--- src/rtl/servant_rst_pkg.sv ---
// rtl/servant_rst_pkg.sv - state encodings and constants shared by the servant reset sequencer
package servant_rst_pkg;

   localparam logic [1:0] ENC_LOCK_WAIT = 2'd0;
   localparam logic [1:0] ENC_HOLD      = 2'd1;
   localparam logic [1:0] ENC_RUN       = 2'd2;

   typedef enum logic [1:0] {
      LOCK_WAIT = ENC_LOCK_WAIT,
      HOLD      = ENC_HOLD,
      RUN       = ENC_RUN
   } rst_state_t;

   localparam logic [7:0] RST_COUNT_MAX = 8'hFF;

endpackage

--- src/rtl/servant_sync2.sv ---
// rtl/servant_sync2.sv - generic two-flop synchroniser with asynchronous active-low clear
module servant_sync2 #(
   parameter int unsigned WIDTH = 1
) (
   input  logic             i_clk,
   input  logic             i_rst_n,
   input  logic [WIDTH-1:0] i_d,
   output logic [WIDTH-1:0] o_q
);

   logic [WIDTH-1:0] r_meta;
   logic [WIDTH-1:0] r_sync;

   always_ff @(posedge i_clk or negedge i_rst_n) begin
      if (!i_rst_n) begin
         r_meta <= '0;
         r_sync <= '0;
      end else begin
         r_meta <= i_d;
         r_sync <= r_meta;
      end
   end

   assign o_q = r_sync;

endmodule

--- src/rtl/servant_rst_ctrl.sv ---
// rtl/servant_rst_ctrl.sv - reset/boot sequencer for the servant core; SERVANT_RST_WDT_EN builds the heartbeat watchdog
module servant_rst_ctrl
   import servant_rst_pkg::*;
#(
   parameter int unsigned LOCK_CYCLES = 16,
   parameter int unsigned HOLD_CYCLES = 32,
   parameter logic [31:0] WDT_CYCLES  = 32'd16777216
) (
   input  logic       wb_clk,
   input  logic       wb_rst_n,
   input  logic       i_locked,
   input  logic       i_heartbeat,
   input  logic       i_sw_rst,
   output logic       o_cpu_rst,
   output logic [1:0] o_state,
   output logic       o_wdt_fired,
   output logic [7:0] o_rst_count
);

   localparam logic [15:0] LOCK_LAST = 16'(LOCK_CYCLES - 1);
   localparam logic [15:0] HOLD_LAST = 16'(HOLD_CYCLES - 1);

   rst_state_t  r_state;
   rst_state_t  w_state_nxt;
   logic [15:0] r_cnt;
   logic [15:0] w_cnt_nxt;
   logic        w_locked_s;
   logic        w_wdt_expire;
   logic        w_run_exit;
   logic        w_wdt_exit;
   logic        r_cpu_rst;
   logic        r_wdt_fired;
   logic [7:0]  r_rst_count;

   servant_sync2 #(
      .WIDTH (1)
   ) u_lock_sync (
      .i_clk   (wb_clk),
      .i_rst_n (wb_rst_n),
      .i_d     (i_locked),
      .o_q     (w_locked_s)
   );

`ifdef SERVANT_RST_WDT_EN
   localparam logic [31:0] WDT_LAST = WDT_CYCLES - 32'd1;

   logic        r_hb_d;
   logic [31:0] r_wdt_cnt;
   logic        w_hb_edge;

   assign w_hb_edge    = i_heartbeat ^ r_hb_d;
   // a heartbeat edge on the expiry cycle still counts as alive
   assign w_wdt_expire = (r_state == RUN) && !w_hb_edge && (r_wdt_cnt == WDT_LAST);

   always_ff @(posedge wb_clk or negedge wb_rst_n) begin
      if (!wb_rst_n) begin
         r_hb_d    <= 1'b0;
         r_wdt_cnt <= '0;
      end else begin
         r_hb_d <= i_heartbeat;
         if ((r_state != RUN) || (w_state_nxt != RUN) || w_hb_edge) begin
            r_wdt_cnt <= '0;
         end else begin
            r_wdt_cnt <= r_wdt_cnt + 32'd1;
         end
      end
   end
`else
   logic [32:0] w_unused;

   assign w_unused     = {i_heartbeat, WDT_CYCLES};
   assign w_wdt_expire = 1'b0;
`endif

   always_comb begin
      w_state_nxt = r_state;
      w_cnt_nxt   = r_cnt;
      w_run_exit  = 1'b0;
      w_wdt_exit  = 1'b0;
      case (r_state)
         LOCK_WAIT: begin
            if (!w_locked_s) begin
               w_cnt_nxt = '0;
            end else if (r_cnt == LOCK_LAST) begin
               w_state_nxt = HOLD;
               w_cnt_nxt   = '0;
            end else begin
               w_cnt_nxt = r_cnt + 16'd1;
            end
         end
         HOLD: begin
            if (!w_locked_s) begin
               w_state_nxt = LOCK_WAIT;
               w_cnt_nxt   = '0;
            end else if (r_cnt == HOLD_LAST) begin
               w_state_nxt = RUN;
               w_cnt_nxt   = '0;
            end else begin
               w_cnt_nxt = r_cnt + 16'd1;
            end
         end
         RUN: begin
            w_cnt_nxt = '0;
            if (!w_locked_s) begin
               w_state_nxt = LOCK_WAIT;
               w_run_exit  = 1'b1;
            end else if (w_wdt_expire) begin
               w_state_nxt = HOLD;
               w_run_exit  = 1'b1;
               w_wdt_exit  = 1'b1;
            end else if (i_sw_rst) begin
               w_state_nxt = HOLD;
               w_run_exit  = 1'b1;
            end
         end
         default: begin
            w_state_nxt = LOCK_WAIT;
            w_cnt_nxt   = '0;
         end
      endcase
   end

   // cpu reset tracks the next state so it changes on the same edge as the FSM
   always_ff @(posedge wb_clk or negedge wb_rst_n) begin
      if (!wb_rst_n) begin
         r_state     <= LOCK_WAIT;
         r_cnt       <= '0;
         r_cpu_rst   <= 1'b1;
         r_wdt_fired <= 1'b0;
         r_rst_count <= '0;
      end else begin
         r_state   <= w_state_nxt;
         r_cnt     <= w_cnt_nxt;
         r_cpu_rst <= (w_state_nxt != RUN);
         if (w_wdt_exit) begin
            r_wdt_fired <= 1'b1;
         end
         if (w_run_exit && (r_rst_count != RST_COUNT_MAX)) begin
            r_rst_count <= r_rst_count + 8'd1;
         end
      end
   end

   assign o_cpu_rst   = r_cpu_rst;
   assign o_state     = r_state;
   assign o_wdt_fired = r_wdt_fired;
   assign o_rst_count = r_rst_count;

endmodule

--- config.mk ---
export PLATFORM = ihp-sg13g2
export DESIGN_NAME = servant_rst_ctrl
export DESIGN_NICKNAME = d
export VERILOG_FILES = /design/src/rtl/servant_rst_pkg.sv /design/src/rtl/servant_sync2.sv /design/src/rtl/servant_rst_ctrl.sv
export SDC_FILE = /design/constraint.sdc
export NUM_CORES = 1
export LEC_CHECK = 0
export BUFFER_PORTS_ARGS = -buffer_cell sg13g2_buf_2
export CORE_MARGIN = 35
export CORE_UTILIZATION = 45
export DETAILED_ROUTE_END_ITERATION = 10
export PLACE_DENSITY = 0.66
export SLEW_MARGIN = 20
export SYNTH_ARGS = -nofsm -noshare
export SYNTH_HDL_FRONTEND = slang
export SYNTH_SLANG_ARGS = --single-unit
--- constraint.sdc ---
create_clock -name wb_clk -period 2.8 [get_ports wb_clk]
set_input_delay 0.28 -clock wb_clk [delete_from_list [all_inputs] [get_ports wb_clk]]
set_output_delay 0.28 -clock wb_clk [all_outputs]
set_load 0.005 [all_outputs]
Word-level counts from Yosys, hierarchy flattened:

Index checks and enable logic that the tools add are counted.

* register bits after elaboration: 29
* word-level logic and storage cells: 31
* bits of input ports: 5
* output and inout bits: 12

* reductions and logical operators: 2
* muxes and demuxes: 15
* equal/unequal tests: 6
* $add $sub $neg: 2

Operator list (number)
* $mux 16: 4
* $pmux 16 s2: 1
* $add 16x1->16 const B: 1
* $eq 16x4->1 const B: 1
* $eq 16x5->1 const B: 1
* $mux 2: 6
* $add 8x1->8 const B: 1
* $ne 8x8->1 const B: 1
* $pmux 2 s3: 1
* $mux 1: 3
* $eq 2x1->1 const B: 1
* $eq 2x2->1 const B: 1
* $logic_not 2->1: 1
* $ne 2x2->1 const B: 1
* $logic_and 1x1->1: 1

Longest topological paths before layout:

Gate-level depths: netlist of the first run.

* depth in word-level cells: 5
* gate-level depth with buffers: 5
* depth with buffers taken out: 4

Modules after synthesis:

Synthesis of the first run repeated with hierarchy kept, for this count alone.

* cell total of the unflattened synthesis: 132
* area total of the unflattened synthesis: 2462.1 um^2

By module, submodules not included
* servant_rst_ctrl: area an instance 2364.2 um^2, cells each 130, sequential area each 1322.7 um^2, instances 1
* servant_sync2: area an instance 98.0 um^2, cells each 2, sequential area each 98.0 um^2, instances 1

Least setup slack after synthesis of the first run:

Ideal clock, no wire load.

* path kind: flip-flop to flip-flop
* from: register r_cnt[0]
* to: register r_cnt[15]
* clock period less this slack: 1.052 ns
* stages on the path, launching flop included: 6
* data required time: 2.672 ns
* library setup time: 0.128 ns
* setup slack: 1.748 ns
* data arrival time: 0.924 ns
* cells stage by stage: dfrbpq_1 -> and4_1 -> buf_8 -> nand4_1 -> or3_1 -> a21oi_1

* cells in the longest elaborated chain, start to end: 4

RTL lines
* from (decl): line servant_rst_ctrl.sv:25 `logic [15:0] r_cnt;`
* from (signal assigned): line servant_rst_ctrl.sv:133 `r_cnt <= w_cnt_nxt;`
* $add 16x1->16 (tied with other cells): line servant_rst_ctrl.sv:88, servant_rst_ctrl.sv:99
* $mux 16, on equally long branches: line servant_rst_ctrl.sv:95, servant_rst_ctrl.sv:84
* $mux 16, on equally long branches: line servant_rst_ctrl.sv:92, servant_rst_ctrl.sv:82
* $pmux 16 s2 *: line servant_rst_ctrl.sv:80 `case (r_state)`
* net w_cnt_nxt[15]: line servant_rst_ctrl.sv:26 `logic [15:0] w_cnt_nxt;`

The timed path passes the listed nets; every way through them passes the cells marked *.
A chain may end at the register's enable or synchronous reset.

Worst setup path in the final report of the first run:

Ends and elaborated chain as after synthesis.

==> flow_summary.toml, run 1 <==
[timing]
hold_violations = 0
tns_ns = 0
setup_violations = 0
skew_ns = 0.00477
rsz0062_at_grt = "no"
slew_viol_final = 0
fin_crit_sh = 0.442
relSlewSlack = 0.817
drv_fanout = 0
timing.fmax_ghz = 0.809
worstMarginPinSlew_ns = 0.458
period_needed_ns = 1.24

[clocking]
cts_tree = "built"
cts_setup_buffers = 0
clock-sinks = 29
cts_root_buffer = "buf_4"
cts_buffers = 9
hold_buffers = 0
clock_path_buffers = 2
postCtsResizedCells = 0
insertion_delay_ns = 0.22
htreeDepth = 3
clkTransAtPathRegs_ns = 0.04

[worst_setup_path]
worstPathArrival_ns = 1.33
critical_path.max_stage_delay_ns = 0.30
critPathCaptureType = "register"
cp_cell_sequence = "and4_1, nand4_1, or3_1, a21oi_1"
r2r_cells = 4
path_delay_family = "simple AND/OR/NAND/NOR gates"
critical_path_class = "register to register"
crit_cells = 4
r2r_setup_slack_ns = 1.56
crit_buf_inv = 0
start_kind = "register"
crit_required_ns = 2.89
critPathMaxFanout = 8
timing.rr.start = "r_cnt[0]"
startpoint = "r_cnt[0]"
slowest_stage = "nand4_1"
crit_end = "r_cnt[15]"
r2r-end = "r_cnt[15]"

[yosys]
syn_nets = 140
yosysSeqAreaShare = 0.570
ys_ff_latch = 29
netlist_area_sq_um = 2490
netlist-cell-type-count = 24
avgSynthCellArea_sq_um = 18.5
synth_warnings = 1
syn-instance-count = 135

[floorplan]
std_cell_rows = 18
dieWidth_um = 144
ioPinCount = 17
dieArea_sq_um = 20900
fp.dieH_um = 144
n_tap_cell = 0
core_area_sq_um = 5030
initial_utilization = 0.496

[job]
cap_violations = 0

[global_route]
track_usage = 0.0282
use_metal4 = 0
grt.busiest_layer = "Metal2"
grt_pass1_wl_um = 6590
grtUsagemetal3 = 0.0447
antenna_found_initial = 0
use_metal2 = 0.0709
grt_max_degree = 9
grt-ovfl-total = 0
grt_pass1_vias = 1045

[drt]
wl_um = 4170
detail-route-antenna-nets = 0
drc_errors = 0
drt_pass1_iterations = 4
wl_per_cell_um = 25.8
num_vias = 1005
vias_per_cell = 6.20
drtIter0Drc = 29

[placement]
gp_congestion = 0.482
place_hpwl_um = 3120
portBuffers = 14

[power_and_ir_drop]
finalPower_w = 0.000800
internal_power_w = 0.000687
seqPwrFrac = 0.707
power_density_nw_per_um2 = 290
p_sw_frac = 0.141
leakage_nw = 153
switchingPower_w = 0.000113
clkPwrFrac = 0.276
worst_ir_drop_vdd_mv = 2.28
power.share.combinational = 0.017

[finish]
nFillCells = 281
synthToLayoutAreaGrowth_pct = 10.6
nets = 166
antenna_cells = 0
regArea_sq_um = 1420
multi_input_comb_area_sq_um = 985
postLayoutCoreUtil = 0.548
drive_gt1_frac = 0.148

[min_path]
hold_class = "input pin to register"

[status]
status = "complete, no violations"
==> layout by cell type (no fill, tap or decap), drive strengths merged <==
cell / netlist / layout
and2: 4 / 4
nor4: 2 / 2
nand3b: 1 / 1
tielo: 1 / 1
and4: 5 / 5
buf: 5 / 29
nand3: 11 / 11
o21ai: 9 / 9
nand2b: 4 / 4
nor2: 11 / 11
dfrbpq: 29 / 29
nand4: 6 / 6
a21oi: 6 / 6
inv: 5 / 8
nand2: 8 / 8
a221oi: 1 / 1
xor2: 8 / 8
and3: 1 / 1
or3: 4 / 4
nor3: 4 / 4
xnor2: 8 / 8
nor2b: 2 / 2
==> layer usage <==
metal / up-vias / wire (um)
Metal1: 544 / -
Metal2: 448 / 2320
Metal3: 13 / 1780
Metal4: 0 / 71
Metal5: - / 0
==> flip-flops by register name (all words and copies together), names as in the netlist <==
name / count
o_cpu_rst: 1
o_state: 2
o_rst_count: 8
u_lock_sync.r_meta: 1
r_cnt: 16
u_lock_sync.o_q: 1
==> layout make-up <==
type                       instances  share of cell area
clock inverter                     3             0.00592
inverter                           5             0.00987
tie                                1             0.00263
timing repair buffer              20              0.0618
clock buffer                       9              0.0474
multi-input combinational         95               0.357
sequential                        29               0.515
==> power groups by stage <==
| stage | Combinational (W) | Sequential, W | Clock, W |
|---|---|---|---|
| 2_1_floorplan | 0.00000531 | 0.000571 | 0 |
| 3_3_place_gp | 0.0000134 | 0.000571 | 0 |
| 3_5_place_dp | 0.0000139 | 0.000571 | 0 |
| 4_1_cts | 0.0000140 | 0.000565 | 0.000228 |
| 5_1_grt | 0.0000154 | 0.000565 | 0.000245 |
| 6_report | 0.0000139 | 0.000565 | 0.000220 |
==> synth_stat cells <==
cell	n	area share
dfrbpq_1	29	0.57
nand3_1	11	0.040
nor2_1	11	0.032
o21ai_1	9	0.033
nand2_1	8	0.023
xnor2_1	8	0.047
xor2_1	8	0.047
a21oi_1	6	0.022
nand4_1	6	0.026
inv_1	5	0.011
and2_1	4	0.015
and4_1	4	0.023
buf_1	4	0.012
nand2b_1	4	0.015
nor3_1	4	0.015
or3_1	4	0.020
nor2b_1	2	0.0073
nor4_1	2	0.0087
a221oi_1	1	0.0058
and3_1	1	0.0051
and4_2	1	0.0066
buf_8	1	0.0095
nand3b_1	1	0.0051
tielo	1	0.0029
==> cells by family after synthesis <==
group / synth area share
buffers and inverters: 0.0320
XOR/XNOR: 0.0932
AO/OA/AOI/OAI: 0.0604
other: 0.00291
flip-flops: 0.570
AND/OR/NAND/NOR: 0.242
==> per-stage QoR <==
| stage | hold WS (ns) | cell area [sq um] | cells | setup slack [ns] |
|---|---|---|---|---|
| 5_1_grt | 0.125 | 2760 | 162 | 1.47 |
| 4_1_cts | 0.137 | 2760 | 162 | 1.55 |
| 2_1_floorplan | 0.184 | 2490 | 135 | 1.75 |
| 6_report | 0.149 | 2760 | 162 | 1.56 |
| 3_5_place_dp | 0.184 | 2610 | 150 | 1.54 |
| 3_3_place_gp | 0.184 | 2610 | 150 | 1.55 |
==> how the worst min path moves through the flow <==
stage | cells past startpoint | from | slack [ns] | to
global placement | 0 | u_lock_sync.r_meta | 0.18 | u_lock_sync.o_q
detailed placement | 0 | u_lock_sync.r_meta | 0.18 | u_lock_sync.o_q
floorplan | 0 | u_lock_sync.r_meta | 0.18 | u_lock_sync.o_q
global route | 1 | i_locked | 0.12 | u_lock_sync.r_meta
finish | 1 | i_locked | 0.15 | u_lock_sync.r_meta
CTS | 1 | i_locked | 0.14 | u_lock_sync.r_meta
Note: power is estimated with default switching activity, not from simulation.
==> inputs of run 2 (changes only) <==
Clock period 2.8 ns to 1.2 ns, I/O delays scaled along.
==> run 2 against run 1 <==
Wire length is 1.5% lower. Critical path depth is 1 higher. Die area stayed put. Register-to-register slack worse by 1.5 ns. Sequential power is 130% higher. Highest routed layer unchanged. Sequential cell count stayed put. Largest cell class unchanged. Clock skew is 0.00084 ns lower. Non-clock buffer count is 9 higher.
==> flow_summary.toml, run 2 (synthesis gave the netlist of run 1 again) <==
[timing]
hold_violations = 0
setup_violations = 0
fin_crit_sh = 0.913
rsz0062_at_grt = "no"
period_needed_ns = 1.10
hold_slack_ns = 0.119
tns_ns = 0
skew_ns = 0.00392
worstMarginPinSlew_ns = 0.305
relSlewSlack = 0.879
drv_fanout = 0
timing.fmax_ghz = 0.912
slew_viol_final = 0

[clocking]
hold_buffers = 1
clkTransAtPathRegs_ns = 0.04
insertion_delay_ns = 0.22
cts_root_buffer = "buf_4"
clock-sinks = 29
htreeDepth = 3
postCtsResizedCells = 0
cts_setup_buffers = 0
cts_tree = "built"
cts_buffers = 9
clock_path_buffers = 2

[placement]
gp_congestion = 0.478
place_hpwl_um = 3140
postPlaceCellArea_sq_um = 2670
portBuffers = 14

[global_route]
grt-ovfl-total = 0
grt_pass1_wl_um = 6650
antenna_found_initial = 0
track_usage = 0.0285
grt_pass1_vias = 1061
grt_max_degree = 9

[floorplan]
ioPinCount = 17
std_cell_rows = 18
n_tap_cell = 0
dieWidth_um = 144
initial_utilization = 0.496
fp.dieH_um = 144
core_area_sq_um = 5030
dieArea_sq_um = 20900

[power_and_ir_drop]
worst_ir_drop_vdd_mv = 5.73
p_sw_frac = 0.138
leakage_nw = 150
power_density_nw_per_um2 = 658
power.share.combinational = 0.021
internal_power_w = 0.00161
switchingPower_w = 0.000257
seqPwrFrac = 0.707
clkPwrFrac = 0.272

[drt]
detail-route-antenna-nets = 0
drc_errors = 0
vias_per_cell = 5.92
wl_per_cell_um = 24.0
drtIter0Drc = 42
wl_um = 4110
num_vias = 1012
drt_pass1_iterations = 4

[min_path]
hold_class = "input pin to asynchronous set/reset pin"

[worst_setup_path]
crit_required_ns = 1.29
critPathMaxFanout = 6
worstPathArrival_ns = 1.18
start_kind = "register"
critPathCaptureType = "register"
critical_path_class = "register to register"

[finish]
top_register = "r_cnt"
layout_commonest_cell = "dfrbpq_1"
design_area_sq_um = 2830
final_cell_mix = "dfrbpq_1, buf_2, buf_1"
drive_gt1_frac = 0.140
nets = 175
antenna_cells = 0
largest_reg_flops = 16
synthToLayoutAreaGrowth_pct = 13.6

[status]
status = "complete, no violations"

[job]
cap_violations = 0
## run 2: cell count changes in the layout (fill, tap and decap cells not counted), sizes merged
cell         delta
dlygate4sd3     +1
buf             +8
## run 2: through the flow
stage | instances | total power, W | utilization | setup slack (ns)
2_1_floorplan | 135 | 0.00134 | - | 0.148
3_3_place_gp | 158 | 0.00137 | 0.531 | 0.156
3_5_place_dp | 158 | 0.00137 | 0.531 | 0.142
4_1_cts | 171 | 0.00188 | 0.563 | 0.110
5_1_grt | 171 | 0.00192 | 0.563 | 0.0368
6_report | 171 | 0.00186 | 0.563 | 0.104
## run 2: path summary, 6_finish.rpt
| path | from | endpoint | slack (ns) | cells past startpoint |
|---|---|---|---|---|
| max | r_cnt[2] | r_cnt[10] | 0.10 | 5 |
| max reg2reg | r_cnt[2] | r_cnt[10] | 0.10 | 5 |
| min | wb_rst_n | r_cnt[6] | 0.12 | 1 |
| max in group asynchronous | wb_rst_n | o_rst_count[2] | 0.79 | 2 |
| min reg2reg | u_lock_sync.r_meta | u_lock_sync.o_q | 0.19 | 0 |
| min in group wb_clk | u_lock_sync.r_meta | u_lock_sync.o_q | 0.19 | 0 |
## run 2: area by class of cell
| cell class | instances | area [sq um] |
|---|---|---|
| clock buffers | 9 | 131 |
| clock inverters | 3 | 16.3 |
| fillers | 274 | 2200 |
| inverters | 5 | 27.2 |
| multi-input cells | 95 | 985 |
| flip-flops and latches | 29 | 1420 |
| tie cells | 1 | 7.26 |
| repair buffers | 29 | 245 |
## run 2: metal layers
metal / up-vias / GRT usage / routed length [um]
Metal1: 559 / - / -
Metal2: 447 / 0.0705 / 2310
Metal3: 6 / 0.0459 / 1780
Metal4: 0 / 0 / 23
Metal5: - / 0 / 0
## run 2: critical path: stages, from the launching register on
cell and delay (ns):
dfrbpq_1 0.22, and4_1 0.23, buf_1 0.16, nand4_1 0.15, xor2_1 0.13, nor2_1 0.08
## run 2: power by group through the flow
| stage | clock [W] | sequential [W] | combinational [W] |
|---|---|---|---|
| after global routing | 0.000561 | 0.00132 | 0.0000432 |
| after global placement | 0 | 0.00133 | 0.0000363 |
| after detailed placement | 0 | 0.00133 | 0.0000368 |
| final | 0.000507 | 0.00132 | 0.0000387 |
| after floorplan | 0 | 0.00133 | 0.0000124 |
| after CTS | 0.000521 | 0.00132 | 0.0000392 |
==> inputs of run 3 (changes only) <==
Settings changed: ABC_AREA set to 1.
==> run 3 against run 2 <==
The run now ends with negative setup slack unresolved. Global-route usage is 0.052 points higher. Via count is 2.4% higher. Die area is 2.8% lower. Wire length is 1.2% higher. Final cell count is 12% higher. Clock-buffer cell count is 4 higher. Critical path depth is 5 higher. Core utilization is 3.2 points higher. Synthesized area is 5.4% lower. Non-clock buffer count is 11 higher. Largest cell class unchanged. Largest power group unchanged.
==> flow_summary.toml, run 3 <==
[worst_setup_path]
crit_buf_inv = 1
path_delay_family = "simple AND/OR/NAND/NOR gates"
r2r_cells = 10
timing.critical_path.mode_cell = "nor3_2"
critical_path_class = "register to register"
r2r_setup_slack_ns = -0.1
critPathMaxFanout = 4
critPathCaptureType = "register"
start_kind = "register"
slowest_stage = "dfrbpq_2"
timing.rr.start = "r_cnt[0]"
cp_cell_sequence = "nand2_2, nor3_2, nand4_1, nor3_2, nand4_1, buf_2, nor3_2, nand2_2, nand2b_2, nor2b_2"
r2r-end = "r_cnt[15]"
crit_required_ns = 1.30
worstPathArrival_ns = 1.40
critical_path.max_stage_delay_ns = 0.19

[yosys]
avgSynthCellArea_sq_um = 17.1
yosys-top-cells-count = "dfrbpq_1, inv_1, nor2_1, nand2_1, nor3_1"
syn_nets = 143
ys.flop_type = "dfrbpq_1"
syn-instance-count = 138
netlist_area_sq_um = 2360
yosysTopAreaCell = "dfrbpq_1"
ys_ff_latch = 29
yosysTopAreaCellShare = 0.602
yosysSeqAreaShare = 0.602
netlist-cell-type-count = 23
synth_most_common_cell = "dfrbpq_1"
synth_area_leaders = "dfrbpq_1, nor2_1, inv_1, nor3_1, nand2_1"
synth_warnings = 1

[finish]
top_register = "r_cnt"
stdcell_count = 192
drive_gt1_frac = 0.240
design_area_sq_um = 2910
largest_reg_flops = 16
antenna_cells = 0
nets = 192
synthToLayoutAreaGrowth_pct = 23.5
postLayoutCoreUtil = 0.595
final_cell_mix = "buf_1, dfrbpq_1, inv_1"

[floorplan]
n_tap_cell = 0
std_cell_rows = 18
core_area_sq_um = 4900
fp.dieH_um = 142
ioPinCount = 17
initial_utilization = 0.481
dieArea_sq_um = 20300
dieWidth_um = 142

[power_and_ir_drop]
worst_ir_drop_vdd_mv = 10.4
power_density_nw_per_um2 = 657
leakage_nw = 139

[drt]
vias_per_cell = 5.40
num_vias = 1036
drc_errors = 0
detail-route-antenna-nets = 0
drtIter0Drc = 91
wl_um = 4160
drt_pass1_iterations = 4
wl_per_cell_um = 21.7

[timing]
timing.fmax_ghz = 0.771
slew_viol_final = 0
drv_fanout = 0
hold_slack_ns = 0.133
rsz0062_at_grt = "yes"
hold_violations = 0
worstMarginPinSlew_ns = 0.242
skew_ns = 0.00485
setup_violations = 4
period_needed_ns = 1.30
relSlewSlack = 0.904
fin_crit_sh = 1.08
worst_slack_ns = -0.0978

[status]
failed_checks = "negative setup slack"
status = "finished, violations left"

[min_path]
hold_end = "o_cpu_rst"
hp-start = "i_sw_rst"
min_path_cells = 4
hold_class = "input pin to register"

[clocking]
cts_buffers = 9
cts_tree = "built"
insertion_delay_ns = 0.22
clkTransAtPathRegs_ns = 0.04
clock-sinks = 29
htreeDepth = 3
clock_path_buffers = 2
cts_root_buffer = "buf_4"

[global_route]
grt_max_degree = 9
grt_pass1_wl_um = 6260
grt-ovfl-total = 0
antenna_found_initial = 0
grt_pass1_vias = 1026
track_usage = 0.0290

[placement]
portBuffers = 14
dp.cells = 170
place_hpwl_um = 3160
postPlaceCellArea_sq_um = 2620
gp_congestion = 0.485
dp_slack_ns = -0.0859

[job]
cap_violations = 0
-- run 3: changes by cell type in the layout (fill, tap and decap cells not counted), sizes merged, moves of 3 or more --
cell,before,now
xor2,8,1
nor3,4,15
nand4,6,2
a21oi,6,2
or3,4,0
and4,5,0
o21ai,9,3
nor2,11,19
and2,4,0
buf,37,52
xnor2,8,5
nand2,8,14
inv,8,24
-- run 3: final cells by class --
cell class	count	area (sq um)
Clock buffer	13	160
Clock inverter	3	16.3
Fill cell	260	1980
Inverter	21	118
Multi-Input combinational cell	85	842
Sequential cell	29	1430
Tie cell	1	7.26
Timing Repair Buffer	40	345
-- run 3: cell families after synthesis --
kind of cell	Yosys count	share of synthesized area
compound gates	7	0.0300
xor+xnor	6	0.0369
buf+inv	23	0.0546
flops	29	0.602
other cells	1	0.00308
simple gates	72	0.273
-- run 3: worst reg2reg max path, delay by kind of cell (launching register included) --
kind / cells / stage delay (ns)
DFF: 1 / 0.19
and+or+nand+nor: 9 / 0.89
buffers and inverters: 1 / 0.11
-- run 3: power breakdown --
group | internal [W] | total, W | switching, W
registers | 0.00131 | 0.00131 | 0.00000361
clock network | 0.000318 | 0.000565 | 0.000247
logic | 0.0000134 | 0.0000406 | 0.0000272
-- run 3: worst max path at each step --
| stage | startpoint | to | slack [ns] | depth (start not counted) |
|---|---|---|---|---|
| after global routing | r_cnt[1] | r_cnt[15] | -0.16 | 10 |
| after global placement | r_cnt[0] | r_cnt[15] | -0.03 | 9 |
| after detailed placement | r_cnt[1] | r_cnt[15] | -0.09 | 9 |
| after CTS | r_cnt[0] | r_cnt[15] | -0.09 | 9 |
| final | r_cnt[0] | r_cnt[15] | -0.1 | 10 |
| after floorplan | r_cnt[0] | r_cnt[15] | -0.09 | 9 |
-- run 3: timing repair --
action	4_1_cts	5_1_grt
setup buffers	0	5
endpoints found under the hold margin	1	0
pin swaps	2	3
hold buffers	1	0
resized for setup	4	11
setup endpoints to repair	4	11
-- run 3: per-layer routing --
metal,GRT usage,wire length (um),vias to the layer above
Metal4,0,86,0
Metal1,-,-,568
Metal5,0,0,-
Metal2,0.0773,2500,453
Metal3,0.0424,1580,15
-- run 3: stage by stage --
step | TNS (ns) | total power (W)
2_1_floorplan | -0.141 | 0.00134
3_3_place_gp | -0.0268 | 0.00136
3_5_place_dp | -0.180 | 0.00136
4_1_cts | -0.202 | 0.00192
5_1_grt | -0.609 | 0.00198
6_report | -0.306 | 0.00192
